Note: the PDK is modified. The flow below ran on IHP SG13G2 with a modified .lib file, in which the cells' delays, pin capacitances and power were randomly rescaled. The results are therefore not those of the original IHP SG13G2. The other PDK files (.lef, .gds, wire RC) are unchanged.

### src/rtl/wb_pkg.sv
// Shared types and helpers for the Wishbone bus scheduler: FSM state encoding
// and one-hot <-> binary index conversion, sized for the largest supported port count.
package wb_pkg;

  localparam int MAX_PORTS = 8;
  localparam int IDX_W_MAX = 3;

  typedef enum logic [1:0] {
    IDLE  = 2'd0,
    GRANT = 2'd1,
    ERR   = 2'd2,
    ABORT = 2'd3
  } state_t;

  function automatic logic [IDX_W_MAX-1:0] onehot_to_idx(input logic [MAX_PORTS-1:0] oh);
    logic [IDX_W_MAX-1:0] idx;
    idx = '0;
    for (int i = 0; i < MAX_PORTS; i++) begin
      if (oh[i]) idx = IDX_W_MAX'(i);
    end
    return idx;
  endfunction

  function automatic logic [MAX_PORTS-1:0] idx_to_onehot(input logic [IDX_W_MAX-1:0] idx);
    logic [MAX_PORTS-1:0] oh;
    oh      = '0;
    oh[idx] = 1'b1;
    return oh;
  endfunction

endpackage

### src/rtl/wb_bus_scheduler_if.sv
// Signal bundle between the N-port interconnect and the grant scheduler.
interface wb_bus_scheduler_if #(
    parameter int PORTS = 3
);
    import wb_pkg::*;

    localparam int IW = (PORTS > 1) ? $clog2(PORTS) : 1;

    // cyc_i[n] is a master's request and stays high for its whole bus cycle; the
    // request is served once grant_valid_o is high with grant_o[n] set, and the
    // slave-side transfer completes on any cycle where stb_i and ack_i are both high.
    logic [PORTS-1:0] cyc_i;
    logic             stb_i;
    logic             ack_i;
    logic [PORTS-1:0] grant_o;
    logic             grant_valid_o;
    logic [IW-1:0]    grant_idx_o;
    logic [PORTS-1:0] err_o;
    logic             busy_o;
    state_t           state_o;

    modport slave (
        input  cyc_i, stb_i, ack_i,
        output grant_o, grant_valid_o, grant_idx_o, err_o, busy_o, state_o
    );

    modport master (
        output cyc_i, stb_i, ack_i,
        input  grant_o, grant_valid_o, grant_idx_o, err_o, busy_o, state_o
    );

endinterface

### src/rtl/wb_rr_pick.sv
// Combinational winner selection: round-robin from ptr, or fixed priority from
// either end of the request vector.
module wb_rr_pick
    import wb_pkg::*;
#(
    parameter int PORTS = 3,
    localparam int IW   = (PORTS > 1) ? $clog2(PORTS) : 1
) (
    input  logic [PORTS-1:0] req,
    input  logic [IW-1:0]    ptr,
    input  logic             rr_mode,
    input  logic             lsb_high,
    output logic [PORTS-1:0] win_oh,
    output logic [IW-1:0]    win_idx
);

    logic found;
    int   c;

    // Scan order is built per mode; the first requester met in that order wins.
    always_comb begin
        found   = 1'b0;
        win_idx = '0;
        c       = 0;
        for (int i = 0; i < PORTS; i++) begin
            if (rr_mode)       c = (int'(ptr) + i) % PORTS;
            else if (lsb_high) c = i;
            else               c = PORTS - 1 - i;
            if (!found && req[c]) begin
                found   = 1'b1;
                win_idx = IW'(c);
            end
        end
    end

    assign win_oh = found ? PORTS'(idx_to_onehot(IDX_W_MAX'(win_idx))) : '0;

endmodule

### src/rtl/wb_bus_scheduler.sv
// Grant scheduler for an N-master Wishbone classic slave port with a stall
// watchdog that aborts hung transfers.
module wb_bus_scheduler
    import wb_pkg::*;
#(
    parameter int PORTS                 = 3,
    parameter int ARB_TYPE_ROUND_ROBIN  = 1,
    parameter int ARB_LSB_HIGH_PRIORITY = 1,
    parameter int TIMEOUT_CYCLES        = 256
) (
    input logic              clk,
    input logic              rst,
    wb_bus_scheduler_if.slave bus
);

    localparam int IW        = (PORTS > 1) ? $clog2(PORTS) : 1;
    localparam int CNT_WIDTH = (TIMEOUT_CYCLES > 0) ? $clog2(TIMEOUT_CYCLES + 1) : 1;
    localparam int WD_LIMIT  = (TIMEOUT_CYCLES > 0) ? TIMEOUT_CYCLES - 1 : 0;
    localparam bit WD_EN     = (TIMEOUT_CYCLES > 0);

    state_t               state, state_n;
    logic [PORTS-1:0]     grant_q, grant_n;
    logic                 valid_q, valid_n;
    logic [IW-1:0]        idx_q, idx_n;
    logic [PORTS-1:0]     err_q, err_n;
    logic [IW-1:0]        rr_ptr, rr_ptr_n;
    logic [CNT_WIDTH-1:0] wd_cnt, wd_cnt_n;

    logic [PORTS-1:0]     win_oh;
    logic [IW-1:0]        win_idx;
    logic                 owner_req;
    logic                 wd_hit;

    wb_rr_pick #(.PORTS(PORTS)) u_pick (
        .req      (bus.cyc_i),
        .ptr      (rr_ptr),
        .rr_mode  (ARB_TYPE_ROUND_ROBIN != 0),
        .lsb_high (ARB_LSB_HIGH_PRIORITY != 0),
        .win_oh   (win_oh),
        .win_idx  (win_idx)
    );

    assign owner_req = |(bus.cyc_i & grant_q);
    assign wd_hit    = (wd_cnt == CNT_WIDTH'(WD_LIMIT));

    always_ff @(posedge clk or posedge rst) begin
        if (rst) begin
            state   <= IDLE;
            grant_q <= '0;
            valid_q <= 1'b0;
            idx_q   <= '0;
            err_q   <= '0;
            rr_ptr  <= '0;
            wd_cnt  <= '0;
        end else begin
            state   <= state_n;
            grant_q <= grant_n;
            valid_q <= valid_n;
            idx_q   <= idx_n;
            err_q   <= err_n;
            rr_ptr  <= rr_ptr_n;
            wd_cnt  <= wd_cnt_n;
        end
    end

    always_comb begin
        state_n  = state;
        grant_n  = grant_q;
        valid_n  = valid_q;
        idx_n    = idx_q;
        err_n    = '0;
        rr_ptr_n = rr_ptr;
        wd_cnt_n = wd_cnt;
        unique case (state)
            IDLE: begin
                grant_n  = '0;
                valid_n  = 1'b0;
                idx_n    = '0;
                wd_cnt_n = '0;
                if (|bus.cyc_i) begin
                    grant_n = win_oh;
                    valid_n = 1'b1;
                    idx_n   = IW'(onehot_to_idx(MAX_PORTS'(win_oh)));
                    state_n = GRANT;
                    if (ARB_TYPE_ROUND_ROBIN != 0)
                        rr_ptr_n = (win_idx == IW'(PORTS - 1)) ? '0 : win_idx + IW'(1);
                end
            end
            GRANT: begin
                if (!owner_req) begin
                    grant_n  = '0;
                    valid_n  = 1'b0;
                    idx_n    = '0;
                    wd_cnt_n = '0;
                    state_n  = IDLE;
                end else if (bus.ack_i || !bus.stb_i) begin
                    wd_cnt_n = '0;
                end else if (WD_EN && wd_hit) begin
                    // This is the last allowed stall cycle: abort the owner.
                    err_n    = grant_q;
                    valid_n  = 1'b0;
                    wd_cnt_n = '0;
                    state_n  = ERR;
                end else if (!wd_hit) begin
                    wd_cnt_n = wd_cnt + CNT_WIDTH'(1);
                end
            end
            ERR: begin
                state_n = ABORT;
            end
            ABORT: begin
                // grant_o stays up for mux steering until the aborted master lets go.
                if (!owner_req) begin
                    grant_n = '0;
                    idx_n   = '0;
                    state_n = IDLE;
                end
            end
            default: state_n = IDLE;
        endcase
    end

    assign bus.grant_o       = grant_q;
    assign bus.grant_valid_o = valid_q;
    assign bus.grant_idx_o   = idx_q;
    assign bus.err_o         = err_q;
    assign bus.busy_o        = (state != IDLE);
    assign bus.state_o       = state;

endmodule
### src/flat_wrapper.sv
// flat-port wrapper written by rule: the top's interface ports become plain ports
module wb_bus_scheduler_flat import wb_pkg::*;
#(
    parameter int PORTS                 = 3,
    parameter int ARB_TYPE_ROUND_ROBIN  = 1,
    parameter int ARB_LSB_HIGH_PRIORITY = 1,
    parameter int TIMEOUT_CYCLES        = 256
)
  (clk, rst, bus_cyc_i, bus_stb_i, bus_ack_i, bus_grant_o, bus_grant_valid_o, bus_grant_idx_o, bus_err_o, bus_busy_o, bus_state_o);
  wb_bus_scheduler_if #(.PORTS(PORTS)) bus_i ();
  input logic clk;
  input logic rst;
  input wire logic [$bits(bus_i.cyc_i)-1:0] bus_cyc_i;
  input wire logic [$bits(bus_i.stb_i)-1:0] bus_stb_i;
  input wire logic [$bits(bus_i.ack_i)-1:0] bus_ack_i;
  output wire logic [$bits(bus_i.grant_o)-1:0] bus_grant_o;
  output wire logic [$bits(bus_i.grant_valid_o)-1:0] bus_grant_valid_o;
  output wire logic [$bits(bus_i.grant_idx_o)-1:0] bus_grant_idx_o;
  output wire logic [$bits(bus_i.err_o)-1:0] bus_err_o;
  output wire logic [$bits(bus_i.busy_o)-1:0] bus_busy_o;
  output wire logic [$bits(bus_i.state_o)-1:0] bus_state_o;
  assign bus_i.cyc_i = bus_cyc_i;
  assign bus_i.stb_i = bus_stb_i;
  assign bus_i.ack_i = bus_ack_i;
  assign bus_grant_o = bus_i.grant_o;
  assign bus_grant_valid_o = bus_i.grant_valid_o;
  assign bus_grant_idx_o = bus_i.grant_idx_o;
  assign bus_err_o = bus_i.err_o;
  assign bus_busy_o = bus_i.busy_o;
  assign bus_state_o = bus_i.state_o;
  wb_bus_scheduler #(.PORTS(PORTS), .ARB_TYPE_ROUND_ROBIN(ARB_TYPE_ROUND_ROBIN), .ARB_LSB_HIGH_PRIORITY(ARB_LSB_HIGH_PRIORITY), .TIMEOUT_CYCLES(TIMEOUT_CYCLES)) u_core (.clk(clk), .rst(rst), .bus(bus_i));
endmodule
### config.mk
export PLATFORM = ihp-sg13g2
export DESIGN_NAME = wb_bus_scheduler_flat
export DESIGN_NICKNAME = d
export VERILOG_FILES = /design/src/rtl/wb_pkg.sv /design/src/rtl/wb_bus_scheduler_if.sv /design/src/rtl/wb_rr_pick.sv /design/src/rtl/wb_bus_scheduler.sv /design/src/flat_wrapper.sv
export SDC_FILE = /design/constraint.sdc
export NUM_CORES = 1
export LEC_CHECK = 0
export ABC_CLOCK_PERIOD_IN_PS = 1100
export BUFFER_PORTS_ARGS = -buffer_cell sg13g2_buf_2
export CORE_AREA = 24 24 87 90
export DETAILED_ROUTE_END_ITERATION = 8
export DIE_AREA = 0 0 111 114
export GPL_TIMING_DRIVEN = 0
export LIB_FILES = /design/modified/sg13g2_stdcell_typ_1p20V_25C.lib
export PLACE_DENSITY_LB_ADDON = 0.15
export SYNTH_ARGS = -nofsm -noshare
export SYNTH_HDL_FRONTEND = slang
export SYNTH_SLANG_ARGS = --single-unit
### constraint.sdc
create_clock -name clk -period 1.1 [get_ports clk]
set_input_delay 0.11 -clock clk [delete_from_list [all_inputs] [get_ports clk]]
set_output_delay 0.11 -clock clk [all_outputs]
set_load 0.02 [all_outputs]
### ihp-sg13g2_excerpts/config.mk
# Some lines of ihp-sg13g2/config.mk
# A value set with ?= is a default, which the design's own settings replace.
export DONT_USE_CELLS += \
sg13g2_lgcp_1 \
sg13g2_sighold \
sg13g2_slgcp_1 \
sg13g2_dfrbp_2
export IO_PLACER_V ?= Metal2
export IO_PLACER_H ?= Metal3
export MIN_ROUTING_LAYER    ?= Metal2
export MAX_ROUTING_LAYER    ?= Metal5
### ihp-sg13g2_excerpts/tech.lef
# Some lines of ihp-sg13g2/lef/sg13g2_tech.lef
LAYER Metal2
  TYPE ROUTING ;
  DIRECTION VERTICAL ;
  PITCH 0.48 ;
  WIDTH 0.20 ;
END Metal2
LAYER Metal3
  TYPE ROUTING ;
  DIRECTION HORIZONTAL ;
  PITCH 0.42 ;
  WIDTH 0.20 ;
END Metal3
LAYER Metal4
  TYPE ROUTING ;
  DIRECTION VERTICAL ;
  PITCH 0.48 ;
  WIDTH 0.20 ;
END Metal4
LAYER Metal5
  TYPE ROUTING ;
  DIRECTION HORIZONTAL ;
  PITCH 0.42 ;
  WIDTH 0.20 ;
END Metal5
# Some lines of ihp-sg13g2/lef/sg13g2_stdcell.lef
SITE CoreSite
  CLASS CORE ;
  SIZE 0.48 BY 3.78 ;
END CoreSite
### ihp-sg13g2_excerpts/setRC.tcl
# Some lines of ihp-sg13g2/setRC.tcl
# kohm/um and pF/um, for estimates until the routed wires are extracted.
set_layer_rc -layer Metal2 -resistance 2.53519E-03 -capacitance 1.69121E-04
set_layer_rc -layer Metal3 -resistance 1.54329E-03 -capacitance 1.82832E-04
set_layer_rc -layer Metal4 -resistance 6.31424E-04 -capacitance 1.66454E-04
set_layer_rc -layer Metal5 -resistance 6.84051E-04 -capacitance 8.57431E-05
set_wire_rc -signal -resistance 2.07259E-03 -capacitance 1.73072E-04
set_wire_rc -clock -resistance 2.48603E-03 -capacitance 1.44812E-04
### ihp-sg13g2_excerpts/modified/cells.lib
/* Modified .lib (not the original IHP SG13G2 values) */
/* Excerpt of the modified library that the flow read. Cells: for some kinds of gate, the type with
   the most instances after synthesis of the first run. It also covers part of the worst setup path
   after synthesis of the first run. Some of that path's arcs have their delay table, with only the
   index points near the path's slews and loads. Further tables are examples, with their first few
   index points only. Other cells, attributes and tables are omitted. */
/* /design/modified/sg13g2_stdcell_typ_1p20V_25C.lib (modified) */
library (sg13g2_stdcell_typ_1p20V_25C) {
  delay_model : table_lookup;
  capacitive_load_unit (1,pf);
  leakage_power_unit : "1pW";
  time_unit : "1ns";
  voltage_unit : "1V";
  input_threshold_pct_fall : 50;
  input_threshold_pct_rise : 50;
  nom_voltage : 1.2;
  output_threshold_pct_fall : 50;
  output_threshold_pct_rise : 50;
  slew_lower_threshold_pct_fall : 20;
  slew_lower_threshold_pct_rise : 20;
  slew_upper_threshold_pct_fall : 80;
  slew_upper_threshold_pct_rise : 80;
  power_lut_template (POWER_7x7ds1) {
    variable_1 : input_transition_time;
    variable_2 : total_output_net_capacitance;
  }
  lu_table_template (TIMING_DELAY_7x7ds1) {
    variable_1 : input_net_transition;
    variable_2 : total_output_net_capacitance;
  }
  power_lut_template (passive_POWER_7x1ds1) {
    variable_1 : input_transition_time;
  }
  cell (sg13g2_a21oi_1) {
    area : 9.072;
    cell_leakage_power : 187.742;
    pin (Y) {
      direction : "output";
      function : "!((A1*A2)+B1)";
      max_capacitance : 0.3;
      timing () {
        related_pin : "A1";
        timing_sense : negative_unate;
        timing_type : combinational;
        cell_rise (TIMING_DELAY_7x7ds1) {
          index_1 ("0.0186, 0.0966, 0.174");
          index_2 ("0.001, 0.0234, 0.039");
          values ( \
            "0.0408119, 0.155472, 0.2338", \
            "0.0632036, 0.183711, 0.262409", \
            "0.0754608, 0.207453, 0.287152" \
          );
        }
      }
    }
    pin (A1) {
      direction : "input";
      capacitance : 0.00346601;
    }
    pin (A2) {
      direction : "input";
      capacitance : 0.00350691;
    }
    pin (B1) {
      direction : "input";
      capacitance : 0.00331003;
    }
  }
  cell (sg13g2_and2_1) {
    area : 9.072;
    cell_leakage_power : 339.897;
    pin (X) {
      direction : "output";
      function : "(A*B)";
      max_capacitance : 0.3;
      timing () {
        related_pin : "A";
        timing_sense : positive_unate;
        timing_type : combinational;
        cell_rise (TIMING_DELAY_7x7ds1) {
          index_1 ("0.0186, 0.0966");
          index_2 ("0.001, 0.0234");
          values ( \
            "0.053701, 0.109416", \
            "0.0797746, 0.136278" \
          );
        }
      }
    }
    pin (A) {
      direction : "input";
      capacitance : 0.00239001;
    }
    pin (B) {
      direction : "input";
      capacitance : 0.00238395;
    }
  }
  cell (sg13g2_buf_1) {
    area : 7.2576;
    cell_leakage_power : 142.309;
    pin (X) {
      direction : "output";
      function : "A";
      max_capacitance : 0.3;
      timing () {
        related_pin : "A";
        timing_sense : positive_unate;
        timing_type : combinational;
        cell_rise (TIMING_DELAY_7x7ds1) {
          index_1 ("0.0186, 0.0966");
          index_2 ("0.001, 0.0234");
          values ( \
            "0.0417488, 0.0968646", \
            "0.0696984, 0.125352" \
          );
        }
      }
    }
    pin (A) {
      direction : "input";
      capacitance : 0.00269343;
    }
  }
  cell (sg13g2_dfrbpq_1) {
    area : 48.9888;
    cell_leakage_power : 842.351;
    pin (Q) {
      direction : "output";
      function : "IQ";
      max_capacitance : 0.3;
      timing () {
        related_pin : "CLK";
        timing_sense : non_unate;
        timing_type : rising_edge;
        cell_rise (TIMING_DELAY_7x7ds1) {
          index_1 ("0.0186, 0.0966, 0.174");
          index_2 ("0.039, 0.0648");
          values ( \
            "0.225141, 0.286231", \
            "0.257664, 0.318449", \
            "0.27937, 0.340146" \
          );
        }
      }
    }
    pin (CLK) {
      direction : "input";
      capacitance : 0.00296356;
      internal_power () {
        rise_power (passive_POWER_7x1ds1) {
          index_1 ("0.0186, 0.0966, 0.174");
          values ( \
            "0.0152446, 0.0147115, 0.0147479" \
          );
        }
      }
    }
    pin (D) {
      direction : "input";
      capacitance : 0.00151899;
    }
    pin (RESET_B) {
      direction : "input";
      capacitance : 0.00544273;
    }
    ff (IQ,IQN) {
      clear : "RESET_B'";
      clocked_on : "CLK";
      next_state : "D";
    }
  }
  cell (sg13g2_inv_1) {
    area : 5.4432;
    cell_leakage_power : 166.958;
    pin (Y) {
      direction : "output";
      function : "!(A)";
      max_capacitance : 0.3;
      timing () {
        related_pin : "A";
        timing_sense : negative_unate;
        timing_type : combinational;
        cell_rise (TIMING_DELAY_7x7ds1) {
          index_1 ("0.0186, 0.0966");
          index_2 ("0.001, 0.0234");
          values ( \
            "0.0160405, 0.0662196", \
            "0.0310701, 0.0993556" \
          );
        }
      }
    }
    pin (A) {
      direction : "input";
      capacitance : 0.00375636;
    }
  }
  cell (sg13g2_nand2_1) {
    area : 7.2576;
    cell_leakage_power : 214.488;
    pin (Y) {
      direction : "output";
      function : "!(A*B)";
      max_capacitance : 0.3;
      internal_power () {
        related_pin : "B";
        rise_power (POWER_7x7ds1) {
          index_1 ("0.0186, 0.0966");
          index_2 ("0.001, 0.0234, 0.039");
          values ( \
            "0.00193733, 0.00208386, 0.00205935", \
            "0.00178582, 0.00194866, 0.00195382" \
          );
        }
      }
    }
    pin (A) {
      direction : "input";
      capacitance : 0.00271277;
    }
    pin (B) {
      direction : "input";
      capacitance : 0.00279943;
    }
  }
  cell (sg13g2_nand3_1) {
    area : 9.072;
    pin (Y) {
      direction : "output";
      function : "!(A*B*C)";
      max_capacitance : 0.3;
      timing () {
        related_pin : "C";
        timing_sense : negative_unate;
        timing_type : combinational;
        cell_rise (TIMING_DELAY_7x7ds1) {
          index_1 ("0.0186, 0.0966");
          index_2 ("0.001, 0.0234");
          values ( \
            "0.0348391, 0.106442", \
            "0.0685465, 0.154947" \
          );
        }
      }
    }
    pin (A) {
      direction : "input";
      capacitance : 0.00270698;
    }
    pin (B) {
      direction : "input";
      capacitance : 0.00282892;
    }
    pin (C) {
      direction : "input";
      capacitance : 0.00280042;
    }
  }
  cell (sg13g2_nand4_1) {
    area : 10.8864;
    pin (Y) {
      direction : "output";
      function : "!(A*B*C*D)";
      max_capacitance : 0.3;
      timing () {
        related_pin : "A";
        timing_sense : negative_unate;
        timing_type : combinational;
        cell_fall (TIMING_DELAY_7x7ds1) {
          index_1 ("0.174, 0.3294, 0.6408");
          index_2 ("0.001, 0.0234, 0.039");
          values ( \
            "0.11289, 0.336047, 0.473396", \
            "0.142152, 0.402735, 0.546917", \
            "0.185024, 0.508786, 0.674619" \
          );
        }
      }
    }
    pin (A) {
      direction : "input";
      capacitance : 0.00269877;
    }
    pin (B) {
      direction : "input";
      capacitance : 0.00282972;
    }
    pin (C) {
      direction : "input";
      capacitance : 0.00284733;
    }
    pin (D) {
      direction : "input";
      capacitance : 0.00281938;
    }
  }
  cell (sg13g2_nor2_1) {
    area : 7.2576;
    cell_leakage_power : 101.996;
    pin (Y) {
      direction : "output";
      function : "!(A+B)";
      max_capacitance : 0.3;
      timing () {
        related_pin : "A";
        timing_sense : negative_unate;
        timing_type : combinational;
        cell_rise (TIMING_DELAY_7x7ds1) {
          index_1 ("0.0186, 0.0966");
          index_2 ("0.001, 0.0234, 0.039");
          values ( \
            "0.0377531, 0.155625, 0.236426", \
            "0.0590495, 0.183636, 0.264709" \
          );
        }
      }
    }
    pin (A) {
      direction : "input";
      capacitance : 0.00380085;
    }
    pin (B) {
      direction : "input";
      capacitance : 0.00364882;
    }
  }
  cell (sg13g2_o21ai_1) {
    area : 9.072;
    cell_leakage_power : 300.137;
    pin (Y) {
      direction : "output";
      function : "!((A1+A2)*B1)";
      max_capacitance : 0.3;
      timing () {
        related_pin : "A1";
        timing_sense : negative_unate;
        timing_type : combinational;
        cell_rise (TIMING_DELAY_7x7ds1) {
          index_1 ("0.0186, 0.0966, 0.174");
          index_2 ("0.001, 0.0234");
          values ( \
            "0.0534732, 0.178902", \
            "0.0762786, 0.204826", \
            "0.0911072, 0.227012" \
          );
        }
      }
      internal_power () {
        related_pin : "B1";
        rise_power (POWER_7x7ds1) {
          index_1 ("0.0186, 0.0966");
          index_2 ("0.001, 0.0234");
          values ( \
            "0.001519, 0.00197964", \
            "0.00138144, 0.00176794" \
          );
        }
      }
    }
    pin (A1) {
      direction : "input";
      capacitance : 0.00364127;
    }
    pin (A2) {
      direction : "input";
      capacitance : 0.00360785;
    }
    pin (B1) {
      direction : "input";
      capacitance : 0.0034664;
    }
  }
  cell (sg13g2_or4_1) {
    area : 14.5152;
    cell_leakage_power : 238.289;
    pin (X) {
      direction : "output";
      function : "(A+B+C+D)";
      max_capacitance : 0.3;
      timing () {
        related_pin : "B";
        timing_sense : positive_unate;
        timing_type : combinational;
        cell_fall (TIMING_DELAY_7x7ds1) {
          index_1 ("0.0966, 0.174, 0.3294, 0.6408");
          index_2 ("0.001, 0.0234");
          values ( \
            "0.27852, 0.395221", \
            "0.30506, 0.422578", \
            "0.346239, 0.467703", \
            "0.405011, 0.534292" \
          );
        }
      }
    }
    pin (A) {
      direction : "input";
      capacitance : 0.00336421;
    }
    pin (B) {
      direction : "input";
      capacitance : 0.0032463;
    }
    pin (C) {
      direction : "input";
      capacitance : 0.00320371;
    }
    pin (D) {
      direction : "input";
      capacitance : 0.00309698;
    }
  }
  cell (sg13g2_xor2_1) {
    area : 14.5152;
    cell_leakage_power : 358.545;
    pin (X) {
      direction : "output";
      function : "(A^B)";
      max_capacitance : 0.3;
      timing () {
        related_pin : "A";
        timing_sense : non_unate;
        timing_type : combinational;
        cell_rise (TIMING_DELAY_7x7ds1) {
          index_1 ("0.0186, 0.0966, 0.174");
          index_2 ("0.001, 0.0234");
          values ( \
            "0.0510918, 0.16588", \
            "0.0759855, 0.194677", \
            "0.0912195, 0.218918" \
          );
        }
      }
    }
    pin (A) {
      direction : "input";
      capacitance : 0.00637725;
    }
    pin (B) {
      direction : "input";
      capacitance : 0.00570053;
    }
  }
}
The following results are with the modified .lib, not the original.
# Use of the excerpt's cells after synthesis of the first run
synth_cell_usage:
  columns: ["cell_type", "n", "area_um2"]
  rows:
  - ["dfrbpq_1", 20, 979.8]
  - ["nand2_1", 13, 94.3]
  - ["nand3_1", 10, 90.7]
  - ["nand4_1", 9, 98.0]
  - ["inv_1", 9, 49.0]
  - ["o21ai_1", 7, 63.5]
  - ["a21oi_1", 6, 54.4]
  - ["and2_1", 6, 54.4]
  - ["nor2_1", 6, 43.5]
  - ["buf_1", 5, 36.3]
  - ["or4_1", 4, 58.1]
  - ["xor2_1", 1, 14.5]
  - ["other types (14)", 28, 321.0]
  - ["total", 124, 1957.5]

# Cell delays on the worst setup path before layout of the first run
# Ideal clock, no wire load.
synth_launch:
  path_kind: "reg-to-reg"
  launch_clock_arrival_ns: 0.0000
synth_arcs:
  columns: ["cell_type", "arc", "edge_in_out", "input_slew_ns", "load_cap_pF", "arc_delay_ns", "out_arrival_ns"]
  rows:
  - ["dfrbpq_1", "CLK -> Q", "rise -> rise", 0.0000, 0.0507, 0.2451, 0.2451]
  - ["nand4_1", "A -> Y", "rise -> fall", 0.1806, 0.0121, 0.2254, 0.4705]
  - ["or4_1", "B -> X", "fall -> fall", 0.2048, 0.0027, 0.3221, 0.7926]
  - ["nand3_1", "C -> Y", "fall -> rise", 0.0571, 0.0015, 0.0533, 0.8459]
synth_capture:
  t_arrival_ns: 0.8459
  t_required_ns: 0.9958
  path_slack_ns: 0.1499

The following results are with the modified .lib, not the original.
==> results of run 1 <==
[sequential cells by signal, summed over array words and instances, names as in the netlist]
register,flops
u_core.bus.grant_valid_o,1
u_core.bus.state_o,2
u_core.bus.err_o,3
u_core.wd_cnt,9
u_core.rr_ptr,2
u_core.bus.grant_o,1
u_core.bus.grant_idx_o,2
[layer usage]
| metal | track usage (%) | vias up |
|---|---|---|
| Metal5 | 0 | - |
| Metal3 | 7.05 | 9 |
| Metal2 | 10.6 | 416 |
| Metal4 | 0 | 0 |
| Metal1 | - | 516 |
[per-stage QoR]
stage / total power (uW) / std cells / hold slack (ns) / utilization, % / cell area, um2
after global placement: 2310 / 142 / 0.243 / 55.8 / 2120
after global routing: 2750 / 155 / 0.182 / 58.6 / 2230
final: 2630 / 155 / 0.186 / 58.6 / 2230
after CTS: 2630 / 155 / 0.176 / 58.5 / 2230
after detailed placement: 2350 / 149 / 0.252 / 57.1 / 2170
after floorplan: 2080 / 124 / 0.226 / - / 1960
[final cells by class]
class	count	area (um2)
timing repair buffer	26	227
inverter	11	67.1
clock buffer	5	45.4
fill	210	1570
buffer	7	68.9
sequential	20	980
multi-input combinational	86	842
[power by group]
group,total (uW),switching (uW),internal (uW)
clock,288,155,133
combinational,649,359,289
sequential,1700,88.7,1610
total,2630,603,2030
[worst paths after layout]
path / start / to / slack, ns / depth (start not counted)
worst min register to register: u_core.bus.grant_o[0] / u_core.bus.err_o[0] / 0.26 / 1
worst min-delay path: bus_cyc_i[0] / u_core.bus.grant_o[0] / 0.19 / 4
min in group asynchronous: rst / u_core.bus.grant_idx_o[0] / 0.27 / 3
worst max-delay path: u_core.bus.state_o[0] / u_core.wd_cnt[6] / 0.13 / 7
worst max register to register: u_core.bus.state_o[0] / u_core.wd_cnt[6] / 0.13 / 7
max in group asynchronous: rst / u_core.wd_cnt[2] / 0.70 / 3
[cells in the final DEF, fill, tap and decap left out, types with 5 or more instances in the layout]
master     n
inv_1      9
dfrbpq_1  20
nand3_1   10
and2_1     6
a22oi_1    5
buf_1     10
a21oi_1    6
nand2_1   13
o21ai_1    7
nor2_1     6
buf_2     27
nand4_1    9
[timing repair]
action,4_1_cts,5_1_grt
gates resized for setup,0,2
gates cloned,0,0
pin swaps,1,0
setup buffers,1,0
endpoints found under the hold margin,0,0
endpoints found under the setup margin,1,7
[critical path: stages, from the launching register on]
cell and delay (ns):
dfrbpq_1 0.18, buf_2 0.11, inv_1 0.03, a21oi_1 0.11
buf_2 0.11, buf_2 0.10, nand4_1 0.14, a22oi_1 0.09
[cell families after synthesis]
kind of cell,Yosys count
xor gates and xnor gates,1
DFF,20
AOI/OAI and AO/OA,22
and+or+nand+nor,63
buffers and inverters,18
==> flow_metrics.tcl, run 1 <==
set metrics [dict create \
    grt_pass1_wl_um 5940 \
    drive_above_1_share_pct 20.0 \
    avgSynthCellArea_um2 15.8 \
    rows 16 \
    fmax_mhz 1030 \
    startpoint_type "flip-flop" \
    hold_viol 0 \
    ir_drop_uv 5030 \
    cp.arrival_ns 1.03 \
    synth_top_area_share_pct 50.1 \
    fin_nets 164 \
    yosys.area_share.simple_pct 30.9 \
    grt_pass1_vias 993 \
    yosysSeqAreaShare_pct 50.1 \
    n_antenna_cell 0 \
    fanout_violations 0 \
    gp_congestion 0.500 \
    synth_comb_area_leader "simple AND/OR/NAND/NOR gates" \
    grt_max_degree 9 \
    wl_per_cell_um 23.7 \
    drtIter0Drc 110 \
    synth_area_um2 1960 \
    grt_overflow 0 \
    die_h_um 114 \
    cap_violations 0 \
    post-place-ws_ns 0.000773 \
    synth_nets 131 \
    start_util_pct 51.5 \
    worstPathMaxFanout 8 \
    fin_crit_ns 0.968 \
    maxSlewViolCount 0 \
    path_class "flip-flop to flip-flop" \
    metal3WireLength_um 1680 \
    endpoint_kind "flip-flop" \
    p_leak_uw 0.190 \
    yosysMostFrequentCell "dfrbpq_1" \
    synth_top_cell_by_area "dfrbpq_1" \
    die_x_um 111 \
    antenna_found_initial 0 \
    io-pin-count 19 \
    numCtsBuffers 5 \
    clock_sinks 20 \
    drcViolationCount 0 \
    worst_ep_required_time_ns 1.16 \
    core_area_um2 3800 \
    clock_skew_ns 0.00456 \
    ctsHoldBuffers 0 \
    area_growth_syn_to_layout_pct 13.9 \
    nWellTaps 0 \
    cts_root_buf "buf_2" \
    synthFlopType "dfrbpq_1" \
    fp.dieArea_um2 12700 \
    ys_top_cells_by_count "dfrbpq_1, nand2_1, nand3_1" \
    synth_compound_area_share_pct 11.4 \
    ant_nets 0 \
    top_layer "Metal4" \
    ys_types 26 \
    clock_path_buffers 2 \
    synthMuxAreaShare_pct 0 \
    rsz0062_at_grt "no" \
    relSlewSlack_pct 91.2 \
    cts_tree "built" \
    clk_latency_ns 0.16 \
    hp-class "input pin to flip-flop" \
    grtUsageTotal_pct 4.30 \
    worst_pin_slew_ns 0.221 \
    hpwl_um 2850 \
    wirelength_um 3670 \
    dr.pass1.iters 4 \
    setup_viol 0 \
    synth.area.top_cells "dfrbpq_1, nand4_1, nand2_1, nand3_1, o21ai_1" \
    num_vias 941 \
    wl_metal4_um 43 \
    metal2_length_um 1950 \
    fin_crit_sh_pct 88.0 \
    cts.clk_slew.worst_paths_ns 0.05 \
    htree_levels 2 \
    synth_xor_area_share_pct 0.741 \
    viasPerCell 6.07 \
    synthCells 124 \
    ys_ff_latch 20 \
    cellPowerDensity_nw_per_um2 1180 \
    setup_ws_ns 0.132 \
    status "completed" \
    setup_tns_ns 0 \
    yosysWarnings 1 \
    numPortBuffers 18 \
]
No activity file was read; power rests on OpenSTA's default activity.
==> run 2: changes to the inputs <==
--- a/config.mk
+++ b/config.mk
@@ -15,4 +15,5 @@
 export PLACE_DENSITY_LB_ADDON = 0.15
 export SYNTH_ARGS = -nofsm -noshare
 export SYNTH_HDL_FRONTEND = slang
+export SYNTH_HIERARCHICAL = 1
 export SYNTH_SLANG_ARGS = --single-unit
The following results are with the modified .lib, not the original.
==> run 2 against run 1 <==
Effect of this change: sequential share of layout area decreased by 3.5 points; first-iteration DRC count decreased by 33%; combinational power decreased by 1%; cell count increased by 23%; largest cell class unchanged; via count increased by 21%; non-clock buffer count increased by 1.
==> flow_metrics.tcl, run 2 <==
set metrics [dict create \
    p_int_uw 2150 \
    cts_tree "built" \
    fin_hold_ws_ns 0.135 \
    combPwrFrac_pct 23.0 \
    clock_path_buffers 2 \
    fin_crit_ns 1.03 \
    antenna_found_initial 0 \
    drcViolationCount 0 \
    place_area_um2 2420 \
    yosysMostFrequentCell "dfrbpq_1" \
    relSlewSlack_pct 89.2 \
    clock_sinks 21 \
    io-pin-count 19 \
    startpoint_type "flip-flop" \
    synth_top_cell_by_area "dfrbpq_1" \
    endpoint_kind "flip-flop" \
    final_cell_mix "buf_2, dfrbpq_1, nand3_1, nand2_1, inv_1" \
    hpwl_um 3160 \
    cts_root_buf "buf_2" \
    rows 16 \
    num_vias 1136 \
    power.switching_uw 634 \
    n_antenna_cell 0 \
    area_growth_syn_to_layout_pct 18.2 \
    largest_reg_flops 9 \
    stdcell_area_um2 2540 \
    report.power.total_uw 2790 \
    synthFlopType "dfrbpq_1" \
    drive_above_1_share_pct 20.5 \
    setup_viol 0 \
    ys_types 27 \
    grt_overflow 0 \
    p_leak_uw 0.160 \
    nWellTaps 0 \
    start_util_pct 56.6 \
    clock_skew_ns 0.00728 \
    fanout_violations 0 \
    synth_comb_area_leader "simple AND/OR/NAND/NOR gates" \
    maxSlewViolCount 0 \
    ys_top_cells_by_count "dfrbpq_1, nand3_1, nand2_1" \
    synth_area_um2 2150 \
    pwr-share-clk_pct 13.8 \
    final_common_cell "buf_2" \
    dp.cells 178 \
    dr.pass1.iters 4 \
    synth_compound_area_share_pct 8.43 \
    wl_metal4_um 167 \
    die_h_um 114 \
    yosysSeqAreaShare_pct 47.8 \
    clk_latency_ns 0.17 \
    final_cells 190 \
    synthCells 145 \
    grtUsageTotal_pct 4.86 \
    cp.arrival_ns 1.10 \
    fp.dieArea_um2 12700 \
    htree_levels 2 \
    cap_violations 0 \
    die_x_um 111 \
    status "completed" \
    viasPerCell 5.98 \
    multi_input_area_um2 1000 \
    fmax_mhz 971 \
    grt_pass1_wl_um 6880 \
    yosys.area_share.simple_pct 35.2 \
    top_register "u_core/wd_cnt" \
    grt_pass1_vias 1161 \
    synth_xor_area_share_pct 0.675 \
    worst_ep_required_time_ns 1.17 \
    numCtsBuffers 5 \
    fin_crit_sh_pct 93.6 \
    metal2_length_um 2210 \
    metal3WireLength_um 1880 \
    ctsHoldBuffers 0 \
    worst_pin_slew_ns 0.270 \
    wirelength_um 4260 \
    path_class "flip-flop to flip-flop" \
    synth_top_area_share_pct 47.8 \
    numPortBuffers 18 \
    netSwitchingFraction_pct 22.7 \
    synthMuxAreaShare_pct 1.69 \
    hold_viol 0 \
    avgSynthCellArea_um2 14.8 \
    core_area_um2 3800 \
    p_seq_share_pct 63.2 \
    wl_per_cell_um 22.4 \
    worstPathMaxFanout 8 \
    seqCellArea_um2 1030 \
    ant_nets 0 \
    yosysWarnings 5 \
    postLayoutCoreUtil_pct 66.9 \
    grt_max_degree 9 \
    synth.area.top_cells "dfrbpq_1, nand3_1, nand2_1, nand4_1, inv_1" \
    ir_drop_uv 17900 \
    fill_cells 203 \
    hp-class "input pin to asynchronous set/reset pin" \
    fin_nets 196 \
    drtIter0Drc 74 \
    cellPowerDensity_nw_per_um2 1100 \
    gp_congestion 0.499 \
    cts.clk_slew.worst_paths_ns 0.06 \
    ys_ff_latch 21 \
]
==> run 2: changes by cell type in the layout (fill, tap and decap cells not counted), moves of 3 or more <==
cell and delta:
nand3_1 +10, tiehi +10, and2_1 -6, inv_1 +6, nor4_1 +5, buf_2 +4
nand2_1 +4, or4_1 -4, a21o_1 -3, a22oi_1 -3, nand3b_1 +3, nor2_1 +3
==> run 2: worst paths after layout <==
check                                            from  slack [ns]  cells after the start                  endpoint
worst max register to register  u_core/bus.state_o[0]        0.07                      7          u_core/wd_cnt[1]
worst min-delay path                              rst        0.14                      2          u_core/wd_cnt[6]
min in group clk                            bus_ack_i        0.15                      3  u_core/bus.grant_valid_o
worst max-delay path            u_core/bus.state_o[0]        0.07                      7          u_core/wd_cnt[1]
worst min register to register       u_core/wd_cnt[8]        0.23                      2          u_core/wd_cnt[8]
max in group asynchronous                         rst        0.56                      4  u_core/bus.grant_valid_o
==> run 2: critical path: stages (launching register included) <==
cell	delay (ns)
dfrbpq_1	0.21
nand3b_1	0.11
buf_2	0.09
nor2_2	0.10
buf_2	0.10
buf_2	0.10
nand4_1	0.15
nand3_1	0.07
==> run 2: repair_timing <==
action | in CTS | in global routing
pin swaps | 1 | 3
setup endpoints to repair | 6 | 12
gates resized for setup | 1 | 4
cloned | 0 | 0
endpoints found under the hold margin | 0 | 0
setup buffers | 1 | 3
==> run 2: logic make-up after synthesis <==
kind of cell	Yosys count
simple gates	81
flops	21
buf+inv	21
compound gates	18
mux	2
xor+xnor	1
other cells	1
==> run 2: through the flow <==
stage / worst slack [ns] / TNS [ns]
3_5_place_dp: -0.0403 / -0.0822
4_1_cts: 0.0117 / 0
2_1_floorplan: 0.179 / 0
6_report: 0.0702 / 0
3_3_place_gp: 0.0779 / 0
5_1_grt: -0.00649 / -0.00655
==> run 2: area by class of cell <==
type,instances,share of cell area [%]
repair buffers,28,9.56
plain buffers,6,1.78
tie cells,10,2.85
inverters,15,3.21
multi-input cells,102,39.3
flip-flops and latches,21,40.4
clock buffers,8,2.85
==> run 2: power groups by stage <==
stage / Sequential, uW / Combinational, uW / Clock [uW]
floorplan: 1810 / 342 / 0
global placement: 1780 / 582 / 0
detailed placement: 1790 / 613 / 0
CTS: 1760 / 620 / 394
global route: 1780 / 704 / 427
finish: 1760 / 641 / 385
==> run 2: layer usage <==
metal / part of all wire, % / track usage (%) / vias up
Metal1: - / - / 599
Metal5: 0 / 0 / -
Metal3: 44 / 7.56 / 40
Metal4: 3.9 / 0 / 0
Metal2: 52 / 12.6 / 497
==> run 3: changes to the inputs <==
--- a/config.mk
+++ b/config.mk
@@ -5,14 +5,17 @@
 export SDC_FILE = /design/constraint.sdc
 export NUM_CORES = 1
 export LEC_CHECK = 0
-export ABC_CLOCK_PERIOD_IN_PS = 1100
+export ABC_CLOCK_PERIOD_IN_PS = 1000
 export BUFFER_PORTS_ARGS = -buffer_cell sg13g2_buf_2
-export CORE_AREA = 24 24 87 90
+export CELL_PAD_IN_SITES_DETAIL_PLACEMENT = 0
+export CELL_PAD_IN_SITES_GLOBAL_PLACEMENT = 1
+export CORE_MARGIN = 24
+export CORE_UTILIZATION = 44
 export DETAILED_ROUTE_END_ITERATION = 8
-export DIE_AREA = 0 0 111 114
 export GPL_TIMING_DRIVEN = 0
 export LIB_FILES = /design/modified/sg13g2_stdcell_typ_1p20V_25C.lib
 export PLACE_DENSITY_LB_ADDON = 0.15
+export SETUP_SLACK_MARGIN = 0.02
 export SYNTH_ARGS = -nofsm -noshare
 export SYNTH_HDL_FRONTEND = slang
 export SYNTH_HIERARCHICAL = 1
==> constraint.sdc (replaced) <==
create_clock -name clk -period 1 [get_ports clk]
set_input_delay 0.1 -clock clk [delete_from_list [all_inputs] [get_ports clk]]
set_output_delay 0.1 -clock clk [all_outputs]
set_load 0.02 [all_outputs]
The following results are with the modified .lib, not the original.
==> run 3 against run 2 <==
Effect of this change: critical path type unchanged; hold slack better by 0.020 ns; total power is 17% higher; flip-flop and latch count stayed put; die area is 9.9% higher; global-route usage is 0.36 points lower; largest power group unchanged; critical path depth stayed put; largest cell class unchanged; maximum frequency is 10% higher.
==> flow_metrics.tcl, run 3 (same netlist as run 2, synthesis figures left out) <==
set metrics [dict create \
    status "completed" \
    htree_levels 2 \
    endpoint_kind "flip-flop" \
    place_area_um2 2430 \
    worstPathMaxFanout 8 \
    cp.arrival_ns 0.99 \
    ant_nets 0 \
    grtUsageTotal_pct 4.51 \
    cpMostUsedCell "buf_2" \
    setup_tns_ns 0 \
    p_leak_uw 0.220 \
    clock_skew_ns 0.00510 \
    fanout_violations 0 \
    postLayoutCoreUtil_pct 59.2 \
    numCtsBuffers 5 \
    cts_root_buf "buf_4" \
    fin_hold_ws_ns 0.156 \
    drcViolationCount 0 \
    fmax_mhz 1070 \
    wl_metal4_um 94 \
    worst_ep_required_time_ns 1.05 \
    setup_viol 0 \
    fp.dieArea_um2 13900 \
    largest_reg_flops 9 \
    final_cell_mix "buf_2, nand3_1, buf_1, nand2_1, dfrbpq_1" \
    maxSlewViolCount 0 \
    worst_pin_slew_ns 0.317 \
    numPortBuffers 18 \
    dp.cells 179 \
    rrSetupSlack_ns 0.07 \
    die_x_um 118 \
    fin_nets 203 \
    metal3WireLength_um 2170 \
    stdcell_area_um2 2650 \
    clk_latency_ns 0.16 \
    grt_pass1_wl_um 7100 \
    wirelength_um 4400 \
    area_growth_syn_to_layout_pct 23.0 \
    timing.critical_path.buf_inv 3 \
    cp_slowest_cell "dfrbpq_2" \
    final_common_cell "buf_2" \
    num_vias 1160 \
    final_cells 197 \
    grt_max_degree 9 \
    hold_viol 0 \
    dr.pass1.iters 4 \
    antenna_found_initial 0 \
    fin_crit_ns 0.934 \
    viasPerCell 5.89 \
    metal2_length_um 2140 \
    wl_per_cell_um 22.3 \
    io-pin-count 19 \
    cpLargestDelayFamily "simple AND/OR/NAND/NOR gates" \
    path_class "flip-flop to flip-flop" \
    clock_path_buffers 2 \
    cts.clk_slew.worst_paths_ns 0.04 \
    hpwl_um 3320 \
    cap_violations 0 \
    top_register "u_core/wd_cnt" \
    rsz0062_at_grt "no" \
    relSlewSlack_pct 87.3 \
    critPathMaxStageDelay_ns 0.19 \
    start_util_pct 48.1 \
    die_h_um 118 \
    clock_sinks 21 \
    core_area_um2 4470 \
    hp-class "input pin to flip-flop" \
    cts_tree "built" \
    gp_congestion 0.505 \
    ir_drop_uv 9110 \
    nWellTaps 0 \
    drtIter0Drc 57 \
    n_antenna_cell 0 \
    fin_crit_sh_pct 93.4 \
    grt_pass1_vias 1142 \
    cellPowerDensity_nw_per_um2 1230 \
    grt_overflow 0 \
    rows 17 \
    crit_chain "nand3b_1 -> buf_2 -> nor2_2 -> buf_2 -> buf_2 -> nand4_1 -> nand3_1" \
    drive_above_1_share_pct 22.8 \
    startpoint_type "flip-flop" \
]
[run 3: cell count changes in the layout (fill, tap and decap cells not counted)]
cell,delta
buf_2,-6
dfrbpq_2,+5
dfrbpq_1,-5
nor4_2,+1
buf_4,+6
buf_1,+7
nor4_1,-1
[run 3: final cells by class]
type	instances	area (um2)
Timing Repair Buffer	35	299
Sequential cell	21	1040
Multi-Input combinational cell	102	1010
Clock buffer	8	99.8
Tie cell	10	72.6
Fill cell	254	1830
Buffer	6	45.4
Inverter	15	81.6
[run 3: where the power goes]
part,switching [uW],internal [uW]
sequential,104,1850
combinational,411,336
clock,206,353
[run 3: metal layers]
layer / share of wire (%) / track usage (%)
Metal3: 49 / 7.92
Metal5: 0 / 0
Metal2: 49 / 10.4
Metal4: 2.1 / 0
[run 3: final timing paths]
path	from	depth (start not counted)	to
min	bus_ack_i	3	u_core/bus.grant_valid_o
max	u_core/bus.state_o[0]	7	u_core/wd_cnt[7]
min in group asynchronous	rst	3	u_core/wd_cnt[8]
max in group asynchronous	rst	4	u_core/wd_cnt[3]
min reg2reg	u_core/wd_cnt[8]	2	u_core/wd_cnt[8]
max reg2reg	u_core/bus.state_o[0]	7	u_core/wd_cnt[7]
[run 3: per-stage QoR]
step                      setup WS, ns  total power [uW]
after floorplan                 0.0785              2360
after global placement         -0.0504              2610
after detailed placement        -0.163              2640
after CTS                       0.0128              3220
after global routing            0.0180              3390
final                           0.0655              3250
[run 3: worst reg2reg max path, delay by kind of cell, from the launching register on]
family | cells | stage delay (ns)
simple gates | 4 | 0.38
buf+inv | 3 | 0.27
flops | 1 | 0.19
[run 3: what timing repair did]
item | 4_1_cts | 5_1_grt
gates resized for setup | 3 | 8
hold buffers | 0 | 0
setup buffers | 6 | 4
setup endpoints to repair | 10 | 19
pin swaps | 5 | 6
